This design was run with a modified .lib file in place of the original IHP SG13G2 PDK's. Gate delays, capacitances and power were changed (see the excerpt below), so these are not the results of the original IHP SG13G2. The PDK's .lef, .gds and wire RC files are unchanged.

### src/rtl/adder_nibble_seq.sv
// Nibble-serial wide add/subtract sequencer built around one shared 4-bit
// prefix adder. It takes operands over req_*, returns the result over rsp_*.

module adder (
  input  logic [3:0] a,
  input  logic [3:0] b,
  input  logic       cin,
  output logic [3:0] sum,
  output logic       cout
);
  logic [3:0] w_g, w_p;
  logic       w_g10, w_p10, w_g32, w_p32, w_g30, w_p30;
  logic [4:0] w_c;

  assign w_g = a & b;
  assign w_p = a ^ b;

  // Brent-Kung style group generate/propagate tree
  assign w_g10 = w_g[1] | (w_p[1] & w_g[0]);
  assign w_p10 = w_p[1] & w_p[0];
  assign w_g32 = w_g[3] | (w_p[3] & w_g[2]);
  assign w_p32 = w_p[3] & w_p[2];
  assign w_g30 = w_g32 | (w_p32 & w_g10);
  assign w_p30 = w_p32 & w_p10;

  assign w_c[0] = cin;
  assign w_c[1] = w_g[0] | (w_p[0] & cin);
  assign w_c[2] = w_g10 | (w_p10 & cin);
  assign w_c[3] = w_g[2] | (w_p[2] & w_c[2]);
  assign w_c[4] = w_g30 | (w_p30 & cin);

  assign sum  = w_p ^ w_c[3:0];
  assign cout = w_c[4];
endmodule

module adder_nibble_seq #(
  parameter int NIBBLES = 4
) (
  input  logic                 clk,
  input  logic                 rst,
  input  logic                 req_valid,
  output logic                 req_ready,
  input  logic [4*NIBBLES-1:0] req_a,
  input  logic [4*NIBBLES-1:0] req_b,
  input  logic                 req_cin,
  input  logic                 req_sub,
  output logic                 rsp_valid,
  input  logic                 rsp_ready,
  output logic [4*NIBBLES-1:0] rsp_sum,
  output logic                 rsp_cout,
  output logic                 rsp_ovf,
  output logic                 busy
);
  localparam int W     = 4 * NIBBLES;
  localparam int CNT_W = (NIBBLES > 1) ? $clog2(NIBBLES) : 1;

  typedef enum logic [1:0] {S_IDLE, S_RUN, S_DONE} state_t;

  state_t             r_state, w_state_next;
  logic [W-1:0]       r_a_sr, r_b_sr, r_res_sr;
  logic [W-1:0]       w_a_shift, w_b_shift, w_res_next, w_b_eff;
  logic               r_carry, r_a_msb, r_b_msb;
  logic [CNT_W-1:0]   r_cnt;
  logic [3:0]         w_add_sum;
  logic               w_add_cout, w_accept, w_last;

  adder u_adder (
    .a    (r_a_sr[3:0]),
    .b    (r_b_sr[3:0]),
    .cin  (r_carry),
    .sum  (w_add_sum),
    .cout (w_add_cout)
  );

  assign w_b_eff  = req_sub ? ~req_b : req_b;
  assign w_accept = (r_state == S_IDLE) && req_valid;
  assign w_last   = (r_state == S_RUN) && (r_cnt == CNT_W'(NIBBLES - 1));

  // A single-nibble build has no upper slice to shift from.
  generate
    if (NIBBLES == 1) begin : g_one
      assign w_res_next = w_add_sum;
      assign w_a_shift  = '0;
      assign w_b_shift  = '0;
    end else begin : g_many
      assign w_res_next = {w_add_sum, r_res_sr[W-1:4]};
      assign w_a_shift  = {4'b0, r_a_sr[W-1:4]};
      assign w_b_shift  = {4'b0, r_b_sr[W-1:4]};
    end
  endgenerate

  // NOTE: sequential state uses non-blocking assignments so every register
  // samples pre-edge values, independent of statement order.
  always_ff @(posedge clk) begin
    if (rst) r_state <= S_IDLE;
    else     r_state <= w_state_next;
  end

  // NOTE: next state defaults to the current state so no path leaves it
  // unassigned, which would otherwise infer a latch.
  always_comb begin
    w_state_next = r_state;
    case (r_state)
      S_IDLE:  if (req_valid) w_state_next = S_RUN;
      S_RUN:   if (w_last)    w_state_next = S_DONE;
      S_DONE:  if (rsp_ready) w_state_next = S_IDLE;
      default:                w_state_next = S_IDLE;
    endcase
  end

  always_ff @(posedge clk) begin
    if (rst) begin
      r_a_sr   <= '0;
      r_b_sr   <= '0;
      r_res_sr <= '0;
      r_carry  <= 1'b0;
      r_cnt    <= '0;
      r_a_msb  <= 1'b0;
      r_b_msb  <= 1'b0;
      rsp_sum  <= '0;
      rsp_cout <= 1'b0;
      rsp_ovf  <= 1'b0;
    end else if (w_accept) begin
      r_a_sr   <= req_a;
      r_b_sr   <= w_b_eff;
      r_carry  <= req_sub ? 1'b1 : req_cin;
      r_cnt    <= '0;
      r_a_msb  <= req_a[W-1];
      r_b_msb  <= w_b_eff[W-1];
    end else if (r_state == S_RUN) begin
      r_a_sr   <= w_a_shift;
      r_b_sr   <= w_b_shift;
      r_res_sr <= w_res_next;
      r_carry  <= w_add_cout;
      r_cnt    <= r_cnt + CNT_W'(1);
      if (w_last) begin
        rsp_sum  <= w_res_next;
        rsp_cout <= w_add_cout;
        rsp_ovf  <= (r_a_msb == r_b_msb) && (w_add_sum[3] != r_a_msb);
      end
    end
  end

  assign req_ready = (r_state == S_IDLE);
  assign rsp_valid = (r_state == S_DONE);
  assign busy      = (r_state != S_IDLE);
endmodule

### config.mk
export PLATFORM = ihp-sg13g2
export DESIGN_NAME = adder_nibble_seq
export DESIGN_NICKNAME = d
export VERILOG_FILES = /design/src/rtl/adder_nibble_seq.sv
export SDC_FILE = /design/constraint.sdc
export NUM_CORES = 1
export LEC_CHECK = 0
export BUFFER_PORTS_ARGS = -buffer_cell sg13g2_buf_1
export CAP_MARGIN = 20
export CORE_MARGIN = 20
export CORE_UTILIZATION = 56
export DETAILED_ROUTE_END_ITERATION = 16
export GPL_TIMING_DRIVEN = 0
export LIB_FILES = /design/modified/sg13g2_stdcell_typ_1p20V_25C.lib
export PLACE_DENSITY = 0.81
export SLEW_MARGIN = 20
export SYNTH_ARGS = -nofsm -noshare
export SYNTH_HDL_FRONTEND = slang
export SYNTH_SLANG_ARGS = --single-unit
### constraint.sdc
create_clock -name clk -period 1.3 [get_ports clk]
set_clock_uncertainty 0.1 [all_clocks]
set_input_delay 0.13 -clock clk [delete_from_list [all_inputs] [get_ports clk]]
set_output_delay 0.13 -clock clk [all_outputs]
set_load 0.01 [all_outputs]
### ihp-sg13g2_excerpts/config.mk
# From ihp-sg13g2/config.mk (excerpt)
# A value set with ?= is a default, which the design's own settings replace.
export DONT_USE_CELLS += \
sg13g2_lgcp_1 \
sg13g2_sighold \
sg13g2_slgcp_1 \
sg13g2_dfrbp_2
export IO_PLACER_V ?= Metal2
export IO_PLACER_H ?= Metal3
export CORE_MARGIN ?= 17.5
export PLACE_DENSITY ?= 0.65
export MIN_ROUTING_LAYER    ?= Metal2
export MAX_ROUTING_LAYER    ?= Metal5
### ihp-sg13g2_excerpts/tech.lef
# From ihp-sg13g2/lef/sg13g2_tech.lef (excerpt)
LAYER Metal2
  TYPE ROUTING ;
  DIRECTION VERTICAL ;
  PITCH 0.48 ;
  WIDTH 0.20 ;
END Metal2
LAYER Metal3
  TYPE ROUTING ;
  DIRECTION HORIZONTAL ;
  PITCH 0.42 ;
  WIDTH 0.20 ;
END Metal3
LAYER Metal4
  TYPE ROUTING ;
  DIRECTION VERTICAL ;
  PITCH 0.48 ;
  WIDTH 0.20 ;
END Metal4
LAYER Metal5
  TYPE ROUTING ;
  DIRECTION HORIZONTAL ;
  PITCH 0.42 ;
  WIDTH 0.20 ;
END Metal5
# From ihp-sg13g2/lef/sg13g2_stdcell.lef (excerpt)
SITE CoreSite
  CLASS CORE ;
  SIZE 0.48 BY 3.78 ;
END CoreSite
### ihp-sg13g2_excerpts/setRC.tcl
# From ihp-sg13g2/setRC.tcl (excerpt)
# Resistance in kohm and capacitance in pF, per um of wire. Final timing uses extracted values instead.
set_layer_rc -layer Metal2 -resistance 2.53519E-03 -capacitance 1.69121E-04
set_layer_rc -layer Metal3 -resistance 1.54329E-03 -capacitance 1.82832E-04
set_layer_rc -layer Metal4 -resistance 6.31424E-04 -capacitance 1.66454E-04
set_layer_rc -layer Metal5 -resistance 6.84051E-04 -capacitance 8.57431E-05
set_wire_rc -signal -resistance 2.07259E-03 -capacitance 1.73072E-04
set_wire_rc -clock -resistance 2.48603E-03 -capacitance 1.44812E-04
### ihp-sg13g2_excerpts/modified/cells.lib
/* modified .lib: these are not the original PDK's values */
/* An excerpt, not the whole library; the values are the modified ones that the flow read. Cells:
   for some kinds of gate, the type with the most instances after synthesis of the first run. Some
   cells of the worst setup path after synthesis of the first run are included. Some of that path's
   arcs have their delay table, with only the index points near the path's slews and loads. Of an
   arc's conditions, only those that set its delay on the path are kept. Further tables are
   examples, with their first few index points only. Everything else is left out. */
/* /design/modified/sg13g2_stdcell_typ_1p20V_25C.lib (modified) */
library (sg13g2_stdcell_typ_1p20V_25C) {
  delay_model : table_lookup;
  capacitive_load_unit (1,pf);
  leakage_power_unit : "1pW";
  time_unit : "1ns";
  voltage_unit : "1V";
  nom_voltage : 1.2;
  power_lut_template (POWER_7x7ds1) {
    variable_1 : input_transition_time;
    variable_2 : total_output_net_capacitance;
  }
  lu_table_template (TIMING_DELAY_7x7ds1) {
    variable_1 : input_net_transition;
    variable_2 : total_output_net_capacitance;
  }
  power_lut_template (passive_POWER_7x1ds1) {
    variable_1 : input_transition_time;
  }
  cell (sg13g2_a21oi_1) {
    area : 9.072;
    cell_leakage_power : 140.807;
    pin (Y) {
      direction : "output";
      function : "!((A1*A2)+B1)";
      timing () {
        related_pin : "A2";
        timing_sense : negative_unate;
        timing_type : combinational;
        cell_rise (TIMING_DELAY_7x7ds1) {
          index_1 ("0.0186, 0.0966, 0.174");
          index_2 ("0.001, 0.0234");
          values ( \
            "0.0428575, 0.145432", \
            "0.0648371, 0.171317", \
            "0.0781061, 0.193031" \
          );
        }
      }
      internal_power () {
        related_pin : "B1";
        rise_power (POWER_7x7ds1) {
          index_1 ("0.0186, 0.0966");
          index_2 ("0.001, 0.0234");
          values ( \
            "0.00180792, 0.00216864", \
            "0.00176, 0.00196801" \
          );
        }
      }
    }
    pin (A1) {
      direction : "input";
      capacitance : 0.00349615;
    }
    pin (A2) {
      direction : "input";
      capacitance : 0.00353741;
    }
    pin (B1) {
      direction : "input";
      capacitance : 0.00333882;
    }
  }
  cell (sg13g2_and2_1) {
    area : 9.072;
    cell_leakage_power : 118.345;
    pin (X) {
      direction : "output";
      function : "(A*B)";
    }
    pin (A) {
      direction : "input";
      capacitance : 0.00272054;
    }
    pin (B) {
      direction : "input";
      capacitance : 0.00271365;
    }
  }
  cell (sg13g2_and4_2) {
    area : 16.3296;
    pin (X) {
      direction : "output";
      function : "(A*B*C*D)";
      timing () {
        related_pin : "B";
        timing_sense : positive_unate;
        timing_type : combinational;
        cell_rise (TIMING_DELAY_7x7ds1) {
          index_1 ("0.0186, 0.0966");
          index_2 ("0.001, 0.0468");
          values ( \
            "0.137146, 0.224717", \
            "0.164362, 0.251875" \
          );
        }
      }
    }
    pin (A) {
      direction : "input";
      capacitance : 0.00253983;
    }
    pin (B) {
      direction : "input";
      capacitance : 0.00266706;
    }
    pin (C) {
      direction : "input";
      capacitance : 0.00266472;
    }
    pin (D) {
      direction : "input";
      capacitance : 0.0026719;
    }
  }
  cell (sg13g2_buf_1) {
    area : 7.2576;
    cell_leakage_power : 119.142;
    pin (X) {
      direction : "output";
      function : "A";
      timing () {
        related_pin : "A";
        timing_sense : positive_unate;
        timing_type : combinational;
        cell_rise (TIMING_DELAY_7x7ds1) {
          index_1 ("0.0186, 0.0966");
          index_2 ("0.001, 0.0234, 0.039");
          values ( \
            "0.0357846, 0.0830268, 0.114402", \
            "0.0597415, 0.107444, 0.13887" \
          );
        }
      }
    }
    pin (A) {
      direction : "input";
      capacitance : 0.00294241;
    }
  }
  cell (sg13g2_dfrbpq_1) {
    area : 48.9888;
    cell_leakage_power : 581.988;
    pin (Q) {
      direction : "output";
      function : "IQ";
      timing () {
        related_pin : "CLK";
        timing_sense : non_unate;
        timing_type : rising_edge;
        cell_rise (TIMING_DELAY_7x7ds1) {
          index_1 ("0.0186, 0.0966, 0.174");
          index_2 ("0.001, 0.0234");
          values ( \
            "0.10004, 0.141796", \
            "0.124085, 0.166209", \
            "0.140513, 0.18256" \
          );
        }
      }
    }
    pin (CLK) {
      direction : "input";
      capacitance : 0.00307434;
      internal_power () {
        rise_power (passive_POWER_7x1ds1) {
          index_1 ("0.0186, 0.0966");
          values ( \
            "0.0106049, 0.0102341" \
          );
        }
      }
    }
    pin (D) {
      direction : "input";
      capacitance : 0.00157578;
    }
    pin (RESET_B) {
      direction : "input";
      capacitance : 0.00564619;
    }
    ff (IQ,IQN) {
      clear : "RESET_B'";
      clocked_on : "CLK";
      next_state : "D";
    }
  }
  cell (sg13g2_inv_1) {
    area : 5.4432;
    cell_leakage_power : 54.8128;
    pin (Y) {
      direction : "output";
      function : "!(A)";
      timing () {
        related_pin : "A";
        timing_sense : negative_unate;
        timing_type : combinational;
        cell_rise (TIMING_DELAY_7x7ds1) {
          index_1 ("0.0186, 0.0966, 0.174");
          index_2 ("0.001, 0.0234");
          values ( \
            "0.0113106, 0.0466933", \
            "0.0219084, 0.0700585", \
            "0.0272026, 0.0885665" \
          );
        }
      }
    }
    pin (A) {
      direction : "input";
      capacitance : 0.0029248;
    }
  }
  cell (sg13g2_mux2_1) {
    area : 18.144;
    cell_leakage_power : 293.143;
    pin (X) {
      direction : "output";
      function : "(!S*A0)+(S*A1)";
      timing () {
        related_pin : "S";
        timing_sense : negative_unate;
        timing_type : combinational;
        when : "(A0 * !A1)";
        cell_fall (TIMING_DELAY_7x7ds1) {
          index_1 ("0.0186, 0.0966");
          index_2 ("0.001, 0.0234");
          values ( \
            "0.119202, 0.176028", \
            "0.147913, 0.204677" \
          );
        }
      }
    }
    pin (A0) {
      direction : "input";
      capacitance : 0.00361472;
    }
    pin (A1) {
      direction : "input";
      capacitance : 0.00374999;
    }
    pin (S) {
      direction : "input";
      capacitance : 0.0065654;
    }
  }
  cell (sg13g2_nand2_1) {
    area : 7.2576;
    cell_leakage_power : 131.618;
    pin (Y) {
      direction : "output";
      function : "!(A*B)";
      internal_power () {
        related_pin : "B";
        rise_power (POWER_7x7ds1) {
          index_1 ("0.0186, 0.0966, 0.174");
          index_2 ("0.001, 0.0234");
          values ( \
            "0.00153452, 0.00165058", \
            "0.00141451, 0.0015435", \
            "0.00150603, 0.00149498" \
          );
        }
      }
    }
    pin (A) {
      direction : "input";
      capacitance : 0.00294365;
    }
    pin (B) {
      direction : "input";
      capacitance : 0.00303768;
    }
  }
  cell (sg13g2_nand2b_1) {
    area : 9.072;
    pin (Y) {
      direction : "output";
      function : "!(!A_N*B)";
      timing () {
        related_pin : "A_N";
        timing_sense : positive_unate;
        timing_type : combinational;
        cell_rise (TIMING_DELAY_7x7ds1) {
          index_1 ("0.0966, 0.174");
          index_2 ("0.001, 0.0234");
          values ( \
            "0.0700617, 0.124218", \
            "0.0873095, 0.141961" \
          );
        }
      }
    }
    pin (A_N) {
      direction : "input";
      capacitance : 0.00228702;
    }
    pin (B) {
      direction : "input";
      capacitance : 0.00308588;
    }
  }
  cell (sg13g2_nor2_1) {
    area : 7.2576;
    cell_leakage_power : 128.531;
    pin (Y) {
      direction : "output";
      function : "!(A+B)";
      timing () {
        related_pin : "A";
        timing_sense : negative_unate;
        timing_type : combinational;
        cell_rise (TIMING_DELAY_7x7ds1) {
          index_1 ("0.0186, 0.0966");
          index_2 ("0.001, 0.0234");
          values ( \
            "0.0335583, 0.138334", \
            "0.0524885, 0.163232" \
          );
        }
      }
    }
    pin (A) {
      direction : "input";
      capacitance : 0.00337515;
    }
    pin (B) {
      direction : "input";
      capacitance : 0.00324016;
    }
  }
  cell (sg13g2_o21ai_1) {
    area : 9.072;
    cell_leakage_power : 153.234;
    pin (Y) {
      direction : "output";
      function : "!((A1+A2)*B1)";
      timing () {
        related_pin : "A1";
        timing_sense : negative_unate;
        timing_type : combinational;
        cell_rise (TIMING_DELAY_7x7ds1) {
          index_1 ("0.0186, 0.0966, 0.174");
          index_2 ("0.001, 0.0234, 0.039");
          values ( \
            "0.0360944, 0.120759, 0.178731", \
            "0.0514881, 0.138257, 0.196383", \
            "0.0614974, 0.153233, 0.211571" \
          );
        }
      }
    }
    pin (A1) {
      direction : "input";
      capacitance : 0.00323669;
    }
    pin (A2) {
      direction : "input";
      capacitance : 0.00320698;
    }
    pin (B1) {
      direction : "input";
      capacitance : 0.00308124;
    }
  }
  cell (sg13g2_or2_1) {
    area : 9.072;
    cell_leakage_power : 174.64;
    pin (X) {
      direction : "output";
      function : "(A+B)";
      timing () {
        related_pin : "A";
        timing_sense : positive_unate;
        timing_type : combinational;
        cell_rise (TIMING_DELAY_7x7ds1) {
          index_1 ("0.0186, 0.0966");
          index_2 ("0.001, 0.0234, 0.039");
          values ( \
            "0.0332564, 0.0721812, 0.0978067", \
            "0.0551829, 0.0944165, 0.120073" \
          );
        }
      }
    }
    pin (A) {
      direction : "input";
      capacitance : 0.00318469;
    }
    pin (B) {
      direction : "input";
      capacitance : 0.00296328;
    }
  }
  cell (sg13g2_tiehi) {
    area : 7.2576;
    cell_leakage_power : 71.4213;
    pin (L_HI) {
      direction : "output";
      function : "1";
    }
  }
  cell (sg13g2_xnor2_1) {
    area : 14.5152;
    pin (Y) {
      direction : "output";
      function : "!(A^B)";
      timing () {
        related_pin : "A";
        timing_sense : non_unate;
        timing_type : combinational;
        cell_rise (TIMING_DELAY_7x7ds1) {
          index_1 ("0.0186, 0.0966");
          index_2 ("0.001, 0.0234");
          values ( \
            "0.0440608, 0.150996", \
            "0.0663696, 0.177052" \
          );
        }
      }
    }
    pin (A) {
      direction : "input";
      capacitance : 0.00674615;
    }
    pin (B) {
      direction : "input";
      capacitance : 0.00610597;
    }
  }
  cell (sg13g2_xor2_1) {
    area : 14.5152;
    cell_leakage_power : 160.791;
    pin (X) {
      direction : "output";
      function : "(A^B)";
    }
    pin (A) {
      direction : "input";
      capacitance : 0.00689432;
    }
    pin (B) {
      direction : "input";
      capacitance : 0.00616273;
    }
  }
}
# results with the modified .lib
* Word level (Yosys, flattened, before mapping) *
Cells that the tools add are included.

word-level totals
  register bits after elaboration = 73
  bits in latches = 0
  RAM bits = 0
  ROM bits = 0
  input port bits = 38
  output and inout bits = 21
  word-level logic and storage cells = 64
  memories = 0

cells by class
  $add $sub $neg = 1
  $mul = 0
  div/mod/pow operators = 0
  magnitude comparators = 0
  equality and inequality tests = 8
  shift-type cells = 0
  muxes and demuxes = 12
  bitwise logic cells = 22
  reduce and logical (&&, ||, !) cells = 10

operators with widths
  operator                                                                number
  16-bit 2-to-1 mux                                                       5
  16-bit inverter                                                         1
  1-bit AND                                                               10
  4-bit XOR                                                               2
  1-bit bitwise OR                                                        7
  2-bit 2-to-1 mux                                                        3
  2-bit one-hot mux with 3 select lines                                   1
  3-bit AND reduction                                                     2
  4-bit AND                                                               1
  2-bit equality test (second input constant)                             2
  2-bit != test (second input constant)                                   2
  2-bit nonzero test                                                      2
  1-bit logical AND                                                       3
  1-bit 2-to-1 mux                                                        3
  2-bit by 1-bit adder with 2-bit output (second input constant)          1
  2-bit by 1-bit equality test with 1-bit output (second input constant)  1
  2-bit logical NOT                                                       1
  2-bit by 1-bit != test with 1-bit output (second input constant)        1
  2-bit AND reduction                                                     1
  2-bit OR reduction                                                      1
  1-bit equality test                                                     1
  1-bit != test                                                           1
  1-bit inverter                                                          1

* Logic depth before layout (Yosys ltp) *
Gate-level depths: netlist of the first run.

  word-level depth = 9
  mapped depth = 7
  gate-level depth less buffers = 6

* Modules after synthesis *
From an unflattened synthesis of the first run, not the netlist that was laid out.

unflattened totals
  cell total of the unflattened synthesis = 366
  area, all modules = 6188.4 sq um

by module, submodules not included
  module            instances  cells an instance  area an instance (sq um)  seq. area each (sq um)
  adder_nibble_seq  1          344                5949.0                    3380.2
  adder             1          22                 239.5                     0.0

* Worst setup path before layout of the first run *
Ideal clock, no wire load.

  path type = reg2reg
  from = register r_b_sr[3]
  to = register rsp_ovf
  library setup time = 77 ps
  data arrival time = 792 ps
  path slack = 331 ps
  cell stages (with the launch flop) = 7
  cell sequence = dfrbpq_1 -> xnor2_1 -> nand2b_1 -> mux2_1 -> and4_2 -> mux2_1 -> a21oi_1

on the way
  longest elaborated chain between the ends = 4

ends and longest elaborated chain
  element                 RTL line  text
  start, declared         60        logic [W-1:0] r_a_sr, r_b_sr, r_res_sr;
  start signal, assigned  125       r_b_sr <= w_b_eff;
  start signal, assigned  132       r_b_sr <= w_b_shift;
  4-bit XOR               16        assign w_p = a ^ b;
  4-bit XOR               32        assign sum = w_p ^ w_c[3:0];
  1-bit != test           139       rsp_ovf <= (r_a_msb == r_b_msb) && (w_add_sum[3] != r_a_msb);
  1-bit logical AND       139
  end signal, assigned    139
  end, declared           51        output logic rsp_ovf,

Every way passes these cells.
A chain may end at the register's enable or synchronous reset.

* Final worst setup path of the first run *
  from = register r_state[1]
  to = register r_a_sr[7]

on the way
  longest elaborated chain between the ends = 3
  elaborated cells on any way between the ends = 5
  classes of those cells = 1 x eq/ne; 1 x mux; 3 x reduce/logical

ends and longest elaborated chain
  element                                                         RTL line  text
  start, declared                                                 59        state_t r_state, w_state_next;
  start signal, assigned                                          96        else r_state <= w_state_next;
  2-bit logical NOT                                               76        assign w_accept = (r_state == S_IDLE) && req_valid;
  1-bit logical AND                                               76
  16-bit 2-to-1 mux / 2-bit nonzero test (equally long branches)  --
  end signal, assigned                                            124       r_a_sr <= req_a;
  end signal, assigned                                            131       r_a_sr <= w_a_shift;
  end, declared                                                   60

Parallel ways exist; a longest one is shown, timed or not.

* Use of the excerpt's cells after synthesis of the first run *
cells by type
  cell                          number  area of all instances (sq um)
  nand2_1                       95      689.5
  dfrbpq_1                      69      3380.2
  a21oi_1                       69      626.0
  buf_1                         22      159.7
  xor2_1                        18      261.3
  nor2_1                        11      79.8
  xnor2_1                       7       101.6
  or2_1                         4       36.3
  mux2_1                        3       54.4
  nand2b_1                      3       27.2
  o21ai_1                       3       27.2
  and2_1                        2       18.1
  inv_1                         2       10.9
  and4_2                        1       16.3
  tiehi                         1       7.3
  types not in the excerpt (9)  50      514.3
  total                         360     6010.2

* Cell delays on the worst setup path before layout of the first run *
Ideal clock, no wire load.

launch
  path type = reg2reg
  launch clock arrival = 0.0000 ns

arc by arc
  cell      timing arc  edge in and out  input slew (ns)  output load (pF)  arc delay (ns)
  dfrbpq_1  CLK -> Q    rise -> rise     0.0000           0.0159            0.1221
  xnor2_1   A -> Y      rise -> rise     0.0477           0.0218            0.1530
  nand2b_1  A_N -> Y    rise -> rise     0.1683           0.0038            0.0929
  mux2_1    A1 -> X     rise -> rise     0.0303           0.0027            0.0727
  and4_2    B -> X      rise -> rise     0.0268           0.0133            0.1635
  mux2_1    S -> X      rise -> fall     0.0546           0.0035            0.1387
  a21oi_1   A2 -> Y     fall -> rise     0.0315           0.0016            0.0491

at the end point
  data arrival time = 0.7920 ns
  required time = 1.1234 ns
  path slack = 0.3314 ns

# results with the modified .lib
==> flow_summary.toml, run 1 <==
[logic_synthesis]
synthTopCellsByCount = "nand2_1, a21oi_1, dfrbpq_1"
syn_area_per_cell_um2 = 16.7
synth_area_um2 = 6010
synth_flop_cell = "dfrbpq_1"
yosys-top-cells-area = "dfrbpq_1, nand2_1, a21oi_1"
synth_top_area_cell = "dfrbpq_1"
yosysMostFrequentCell = "nand2_1"
synth_cells = 360
synth-seq-cells = 69
synth_top_area_share_pct = 56.2
ys_seq_area_share_pct = 56.2
ys_warn_count = 1
yosysUniqueCellTypes = 24

[outcome]
violations = "max-fanout violations"
outcome = "complete, but fails checks"

[timing]
period_needed_ns = 1.13
rsz0062_at_grt = "false"
fin_tns_setup_ns = 0
timing.fmax_mhz = 883
fin_crit_sh_pct = 87.1
slew_headroom_pct = 91.6
drv_fanout = 1
worst_slack_ns = 0.167
drv_slew = 0
hold_viol = 0
tightest_slew_ns = 0.210
setup-violations-final = 0

[flow_run]
cap_violations = 0

[clock_network]
ctsHtreeMaxLevel = 4
cts_buffers = 17
cts_resized = 0
clockBufferDepth = 2
clk_pin_slew_ns = 0.02
insertion_delay_ns = 0.26
clock-sinks = 69
cts_tree = "built"
cts_root_buf = "buf_4"

[worst_setup_path]
cp-start-kind = "flop"
cp_num_buf_inv = 4
slowest_stage = "nor2_2"
end_kind = "flop"
critical_path.top_delay_family = "buffers and inverters"
slowest_delay_ns = 0.15
cp.arrival_ns = 1.21
cpMostUsedCell = "buf_1"
cp_max_fo = 8
required_ns = 1.38
crit_path_cell_trace = "nor2_1, and2_1, buf_2, buf_1, nor2_2, buf_1, buf_1, nand2_1, a21oi_1"
path_class = "flop to flop"

[finish]
diodes = 0
fin_nets = 601
drive_above_1_share_pct = 6.12
syn_to_final_growth_pct = 35.7

[pwr]
p_leak_nw = 212
ir_worst_vdd_mv = 8.02
swShare_pct = 20.0
clockPowerShare_pct = 31.7
comb_power_share_pct = 8.8
p_sw_mw = 0.983
internal_power_mw = 3.94
p_seq_share_pct = 59.5
powerDensity_nw_per_um2 = 603

[min_path]
min_path_type = "input pin to flop"

[drt]
routed_wl_mm = 12.9
drt_first_pass_iters = 4
drt_iter0_drc = 162
drc_errors = 0
post_drt_via_cell_ratio = 5.48
postRouteAntennaNets = 0
wire_per_inst_um = 22.6
vias = 3137

[global_route]
grt_max_degree = 17
grt_usage_pct = 8.89
grt_first_pass_wirelength_mm = 20.1
grt_pass1_vias = 3174
globalRouteOverflowTotal = 0
antenna_found_initial = 0

[floorplanning]
die_area_um2 = 20600
placement_rows = 26
die_y_um = 144
ios = 59
tap-cell-count = 0
die_x_um = 144
core_area_um2 = 10100
initial_utilization_pct = 59.3

[place]
hpwl_mm = 9.38
gp_congestion = 0.513
port_buffers = 56
dp_slack_ns = 0.183
==> repair_timing <==
item                                   in CTS  in global routing
endpoints found under the hold margin      40                  1
hold buffers                               34                  1
setup buffers                               0                  0
==> worst register-to-register path, stage by stage (launching register included) <==
cell	delay [ns]
dfrbpq_1	0.13
nor2_1	0.06
and2_1	0.07
buf_2	0.06
buf_1	0.12
nor2_2	0.15
buf_1	0.10
buf_1	0.13
nand2_1	0.07
a21oi_1	0.07
==> logic make-up (layout without fill, tap and decap cells) <==
group           Yosys count  after routing  share of synthesized area [%]
simple gates            139            139                           18.2
other cells               1             69                          0.121
compound gates           97             97                           15.4
mux                       3              3                          0.906
flops                    69             69                           56.2
xor+xnor                 25             25                           6.04
buf+inv                  26            170                           3.14
==> layout by cell type, fill, tap and decap left out <==
cell / instances
nor2_1: 11
xor2_1: 18
buf_4: 1
nor2b_1: 3
buf_8: 16
nand3b_1: 1
nand3_1: 11
o21ai_1: 3
tiehi: 69
xnor2_1: 7
nor3_1: 4
nand2_1: 95
mux2_1: 3
and4_2: 1
nor2_2: 2
or2_1: 4
buf_1: 103
dlygate4sd3_1: 35
nand2b_1: 3
a22oi_1: 25
inv_1: 2
buf_2: 13
dfrbpq_1: 69
and2_1: 2
or2_2: 1
a21oi_1: 69
nor3_2: 1
==> registers in the layout (all words and copies together), names as in the netlist <==
| signal | cells |
|---|---|
| r_a_msb | 1 |
| r_a_sr | 16 |
| r_b_msb | 1 |
| r_b_sr | 16 |
| r_carry | 1 |
| r_cnt | 2 |
| r_res_sr | 12 |
| r_state | 2 |
| rsp_cout | 1 |
| rsp_ovf | 1 |
| rsp_sum | 16 |
==> final cells by class <==
| class | instances | area [µm²] |
|---|---|---|
| inverters | 2 | 10.9 |
| repair buffers | 116 | 1160 |
| fillers | 407 | 1990 |
| tie cells | 69 | 501 |
| plain buffers | 24 | 178 |
| multi-input cells | 264 | 2430 |
| flip-flops and latches | 69 | 3380 |
| clock buffers | 28 | 492 |
==> through the flow <==
step | instances | instance area (µm²) | total power [mW] | utilization (%) | hold WS (ns)
2_1_floorplan | 428 | 6500 | 3.18 | - | 0.0832
3_3_place_gp | 484 | 6910 | 3.27 | 68.1 | 0.0912
3_5_place_dp | 509 | 7090 | 3.31 | 69.9 | 0.0925
4_1_cts | 571 | 8140 | 4.93 | 80.3 | 0.00370
5_1_grt | 572 | 8160 | 5.07 | 80.4 | 0.0437
6_report | 572 | 8160 | 4.92 | 80.4 | 0.0449
==> worst paths after layout <==
| path | start | to | slack (ns) | cells after the start |
|---|---|---|---|---|
| setup / recovery | r_state[1] | r_a_sr[7] | 0.17 | 9 |
| hold / removal | req_valid | r_b_sr[12] | 0.04 | 4 |
| setup reg to reg | r_state[1] | r_a_sr[7] | 0.17 | 9 |
| hold reg to reg | r_res_sr[5] | rsp_sum[1] | 0.09 | 2 |
==> metal layers <==
metal | global-route usage (%) | vias up | wire (µm)
Metal1 | - | 1629 | -
Metal2 | 24.5 | 1411 | 7270
Metal3 | 12.2 | 97 | 5060
Metal4 | 0.437 | 0 | 603
Metal5 | 0 | - | 0
==> power groups by stage <==
stage               Combinational (mW)  Sequential (mW)  Clock (mW)
floorplan                        0.248             2.93           0
global placement                 0.325             2.94           0
detailed placement               0.359             2.95           0
CTS                              0.416             2.93        1.58
global route                     0.473             2.94        1.66
finish                           0.433             2.93        1.56
No activity file was read; power rests on OpenSTA's default activity.
==> inputs of run 2 (changes only) <==
--- a/config.mk
+++ b/config.mk
@@ -5,14 +5,15 @@
 export SDC_FILE = /design/constraint.sdc
 export NUM_CORES = 1
 export LEC_CHECK = 0
+export ABC_AREA = 1
 export BUFFER_PORTS_ARGS = -buffer_cell sg13g2_buf_1
 export CAP_MARGIN = 20
 export CORE_MARGIN = 20
-export CORE_UTILIZATION = 56
+export CORE_UTILIZATION = 57
 export DETAILED_ROUTE_END_ITERATION = 16
 export GPL_TIMING_DRIVEN = 0
 export LIB_FILES = /design/modified/sg13g2_stdcell_typ_1p20V_25C.lib
-export PLACE_DENSITY = 0.81
+export PLACE_DENSITY = 0.82
 export SLEW_MARGIN = 20
 export SYNTH_ARGS = -nofsm -noshare
 export SYNTH_HDL_FRONTEND = slang
# results with the modified .lib
==> run 2 against run 1 <==
Effect of this change: the flow still finishes with violations (max-fanout violations); power is 3.2% higher; synthesized cell count up 25%; sequential share of layout area is 1.6 points lower; cell count increased by 15%; sequential power increased by 2%; critical path type unchanged; largest power group unchanged.
==> flow_summary.toml, run 2 <==
[place]
gp_congestion = 0.511
placed_cells = 597
port_buffers = 57
dp_slack_ns = 0.271
hpwl_mm = 10.2

[clock_network]
cts_root_buf = "buf_4"
clk_pin_slew_ns = 0.03
clock-sinks = 69
insertion_delay_ns = 0.26
cts_buffers = 17
cts_tree = "built"
ctsHtreeMaxLevel = 4
clockBufferDepth = 2

[timing]
fin_crit_sh_pct = 94.3
drv_fanout = 1
timing.fmax_mhz = 815
slew_headroom_pct = 92.5
setup-violations-final = 0
hold_viol = 0
worst_slack_ns = 0.0736
period_needed_ns = 1.23
fin_tns_setup_ns = 0
tightest_slew_ns = 0.188
rsz0062_at_grt = "false"
drv_slew = 0

[logic_synthesis]
synth_area_um2 = 6430
yosysMostFrequentCell = "inv_1"
ys_seq_area_share_pct = 52.6
ys_warn_count = 1
synth_flop_cell = "dfrbpq_1"
synthTopCellsByCount = "inv_1, o21ai_1, dfrbpq_1"
yosysUniqueCellTypes = 23
yosys-top-cells-area = "dfrbpq_1, o21ai_1, inv_1"
synth_top_area_share_pct = 52.6
syn_area_per_cell_um2 = 14.3
synth_top_area_cell = "dfrbpq_1"
synth_cells = 450
synth-seq-cells = 69

[min_path]
min_path_type = "input pin to flop"
min_path_cells = 5

[pwr]
clockPowerShare_pct = 31.1
swShare_pct = 21.1
ir_worst_vdd_mv = 9.21
finalPower_mw = 5.08
internal_power_mw = 4.01
p_leak_nw = 237
comb_power_share_pct = 10.3
p_sw_mw = 1.07
powerDensity_nw_per_um2 = 599
p_seq_share_pct = 58.6

[floorplanning]
tap-cell-count = 0
placement_rows = 27
initial_utilization_pct = 59.7
die_y_um = 146
core_area_um2 = 10800
ios = 59
die_x_um = 146
die_area_um2 = 21400

[finish]
syn_to_final_growth_pct = 31.9
layout_commonest_cell = "inv_1"
fin_nets = 684
drive_above_1_share_pct = 7.18
fin_cells = 655
layout_common_cells = "inv_1, o21ai_1, buf_1"
diodes = 0
top_regs = "r_a_sr (16), r_b_sr (16), rsp_sum (16)"

[outcome]
outcome = "complete, but fails checks"
violations = "max-fanout violations"

[worst_setup_path]
path_class = "flop to flop"
r2r_cells = 9
required_ns = 1.38
end_kind = "flop"
cp_max_fo = 8
cp.arrival_ns = 1.31
cp-start-kind = "flop"

[global_route]
metal3_usage_pct = 12.2
busiest_layer = "Metal2"
use_metal4_pct = 0.366
grt_pass1_vias = 3357
antenna_found_initial = 0
globalRouteOverflowTotal = 0
grt_usage_pct = 9.14
grt_first_pass_wirelength_mm = 21.9
grt_max_degree = 17
grtUsagemetal2_pct = 25.7

[drt]
wl_metal2_mm = 7.76
postRouteAntennaNets = 0
drt_first_pass_iters = 4
wire_per_inst_um = 21.3
drc_errors = 0
wl_metal4_um = 963
vias = 3376
post_drt_via_cell_ratio = 5.15
wl_metal3_mm = 5.23
drt_iter0_drc = 287
routed_wl_mm = 14.0

[flow_run]
cap_violations = 0
==> run 2: logic make-up (layout without fill, tap and decap cells) <==
| group | after synthesis | after routing | share of synthesized area [%] |
|---|---|---|---|
| simple gates | 111 | 111 | 13.9 |
| compound gates | 120 | 120 | 17.5 |
| buf+inv | 131 | 268 | 11.9 |
| xor+xnor | 18 | 18 | 4.06 |
| flops | 69 | 69 | 52.6 |
| other cells | 1 | 69 | 0.113 |
==> run 2: critical path, stage by stage (launching register included) <==
cell and delay, ns:
dfrbpq_1 0.13, nor2_2 0.07, nand2_2 0.07, buf_2 0.07, buf_1 0.12, buf_1 0.09
buf_1 0.11, o21ai_1 0.06, a21oi_1 0.05, dlygate4sd3_1 0.27
==> run 2: worst paths after layout <==
kind	startpoint	end	slack, ns
min reg2reg	r_res_sr[7]	rsp_sum[3]	0.08
max	r_state[0]	r_a_sr[10]	0.07
max reg2reg	r_state[0]	r_a_sr[10]	0.07
min	req_b[7]	r_b_sr[7]	0.02
==> run 2: power groups by stage <==
stage | Clock [mW] | Combinational, mW | Sequential, mW
5_1_grt | 1.69 | 0.582 | 2.98
4_1_cts | 1.59 | 0.506 | 2.98
3_5_place_dp | 0 | 0.455 | 2.99
2_1_floorplan | 0 | 0.312 | 2.98
3_3_place_gp | 0 | 0.412 | 2.99
6_report | 1.58 | 0.525 | 2.98
==> run 2: metal layers <==
| metal | vias up | share of wire [%] |
|---|---|---|
| Metal1 | 1766 | - |
| Metal2 | 1470 | 56 |
| Metal3 | 137 | 37 |
| Metal4 | 3 | 6.9 |
| Metal5 | - | 0.14 |
==> run 2: timing repair <==
item / CTS / global route
hold buffers: 30 / 0
gates resized for setup: 0 / 1
setup endpoints to repair: 0 / 1
hold endpoints to repair: 34 / 0
setup buffers: 0 / 0
==> run 2: per-stage QoR <==
stage | hold slack [ns] | cell area (µm²) | utilization, %
global placement | 0.0756 | 7340 | 68.1
detailed placement | 0.0803 | 7500 | 69.6
global route | 0.0171 | 8480 | 78.7
finish | 0.0219 | 8480 | 78.7
CTS | 0.00478 | 8480 | 78.7
floorplan | 0.0661 | 6930 | -
==> run 2: cell type report <==
| class | instances | area (µm²) |
|---|---|---|
| fillers | 440 | 2300 |
| flip-flops and latches | 69 | 3380 |
| plain buffers | 20 | 158 |
| tie cells | 69 | 501 |
| multi-input cells | 249 | 2280 |
| repair buffers | 109 | 1070 |
| clock buffers | 28 | 492 |
| inverters | 111 | 610 |
==> inputs of run 3 (changes only) <==
==> constraint.sdc (replaced) <==
create_clock -name clk -period 1.3 [get_ports clk]
set_clock_uncertainty 0.1 [all_clocks]
set_input_delay 0.065 -clock clk [delete_from_list [all_inputs] [get_ports clk]]
set_output_delay 0.065 -clock clk [all_outputs]
set_load 0.01 [all_outputs]
# results with the modified .lib
==> run 3 against run 2 <==
Effect of this change: the flow still finishes with violations (max-fanout violations); hold slack improved by 0.059 ns; largest cell class unchanged; largest power group unchanged; register-to-register slack about the same; die area is the same; global-route usage up 0.15 points; critical path depth unchanged; combinational power grew 4.0%.
==> flow_summary.toml, run 3 (synthesis gave the netlist of run 2 again) <==
[outcome]
outcome = "complete, but fails checks"
violations = "max-fanout violations"

[clock_network]
cts_tree = "built"
insertion_delay_ns = 0.26
cts_root_buf = "buf_4"
clk_pin_slew_ns = 0.02
cts_setup_buffers = 0
clockBufferDepth = 2
cts_buffers = 17
clock-sinks = 69
ctsHtreeMaxLevel = 4

[worst_setup_path]
slowest_delay_ns = 0.27
crit_path_cell_trace = "nor2_2, nand2_2, buf_2, buf_1, buf_1, buf_1, o21ai_1, a21oi_1, dlygate4sd3_1"
critical_path.top_delay_family = "buffers and inverters"
cpMostUsedCell = "buf_1"
cp-start-kind = "flop"
slowest_stage = "dlygate4sd3_1"
cp.arrival_ns = 1.30
required_ns = 1.38
path_class = "flop to flop"
end_kind = "flop"
cp_num_buf_inv = 5
cp_max_fo = 8

[global_route]
grt_max_degree = 17
grt_first_pass_wirelength_mm = 22.3
grt_usage_pct = 9.29
grt_pass1_vias = 3383
globalRouteOverflowTotal = 0
antenna_found_initial = 0

[floorplanning]
ios = 59
initial_utilization_pct = 59.7
die_area_um2 = 21400
die_y_um = 146
core_area_um2 = 10800
die_x_um = 146
tap-cell-count = 0
placement_rows = 27

[drt]
drt_first_pass_iters = 4
post_drt_via_cell_ratio = 5.11
drt_iter0_drc = 268
wl_metal3_mm = 5.21
postRouteAntennaNets = 0
drc_errors = 0
wire_per_inst_um = 21.5
vias = 3401
wl_metal4_um = 844
routed_wl_mm = 14.3
wl_metal2_mm = 8.26

[place]
hpwl_mm = 10.2
gp_congestion = 0.511
placed_cells = 597
port_buffers = 57

[timing]
tightest_slew_ns = 0.213
holdWs_ns = 0.0804
rsz0062_at_grt = "false"
fin_crit_sh_pct = 93.8
setup-violations-final = 0
timing.fmax_mhz = 820
slew_headroom_pct = 91.5
hold_viol = 0
drv_slew = 0
fin_tns_setup_ns = 0
drv_fanout = 1
period_needed_ns = 1.22

[finish]
syn_to_final_growth_pct = 34.4
fin_cells = 665
layout_common_cells = "inv_1, o21ai_1, buf_1"
diodes = 0
top_regs = "r_a_sr (16), r_b_sr (16), rsp_sum (16)"
fin_nets = 694
drive_above_1_share_pct = 7.07
layout_commonest_cell = "inv_1"

[pwr]
p_leak_nw = 229
ir_worst_vdd_mv = 22.4
powerDensity_nw_per_um2 = 589
finalPower_mw = 5.10

[flow_run]
cap_violations = 0

[min_path]
min_path_type = "input pin to flop"
==> run 3: worst paths after layout <==
path	endpoint	slack, ns	startpoint	cells past startpoint
max reg2reg	r_a_sr[10]	0.08	r_state[0]	9
min	r_a_sr[12]	0.08	req_a[12]	4
min reg2reg	rsp_sum[3]	0.08	r_res_sr[7]	2
max	r_a_sr[10]	0.08	r_state[0]	9
==> run 3: cell type report <==
cell class              count  area [µm²]
clock buffers              28         492
fillers                   425        2130
inverters                 111         610
repair buffers            119        1230
flip-flops and latches     69        3380
plain buffers              20         158
tie cells                  69         501
multi-input cells         249        2280
==> run 3: worst reg2reg max path, delay by kind of cell, from the launching register on <==
family          cells  stage delay [ns]
flops               1             0.13
buf+inv             5             0.66
compound gates      2             0.11
simple gates        2             0.14
==> run 3: report_power, final <==
part / total [mW] / switching (mW) / internal [mW]
logic: 0.546 / 0.336 / 0.210
clock network: 1.57 / 0.684 / 0.889
registers: 2.98 / 0.0534 / 2.92
total: 5.10 / 1.07 / 4.02
==> run 3: what timing repair did <==
action,in CTS,in global routing
hold buffers,40,0
resized for setup,0,1
endpoints found under the setup margin,0,1
endpoints found under the hold margin,37,0
==> run 3: stage by stage <==
stage | worst slack (ns) | cell area, µm² | utilization, %
final | 0.0800 | 8650 | 80.2
after global placement | 0.477 | 7340 | 68.1
after CTS | 0.0437 | 8640 | 80.2
after global routing | 0.0187 | 8650 | 80.2
after floorplan | 0.566 | 6930 | -
after detailed placement | 0.271 | 7500 | 69.6
==> run 3: per-layer routing <==
metal   global-route usage, %  vias to the layer above  part of all wire [%]
Metal5                      0                        -                 0.063
Metal4                  0.151                        2                   5.9
Metal3                   12.1                      122                    36
Metal2                   26.8                     1488                    58
Metal1                      -                     1789                     -
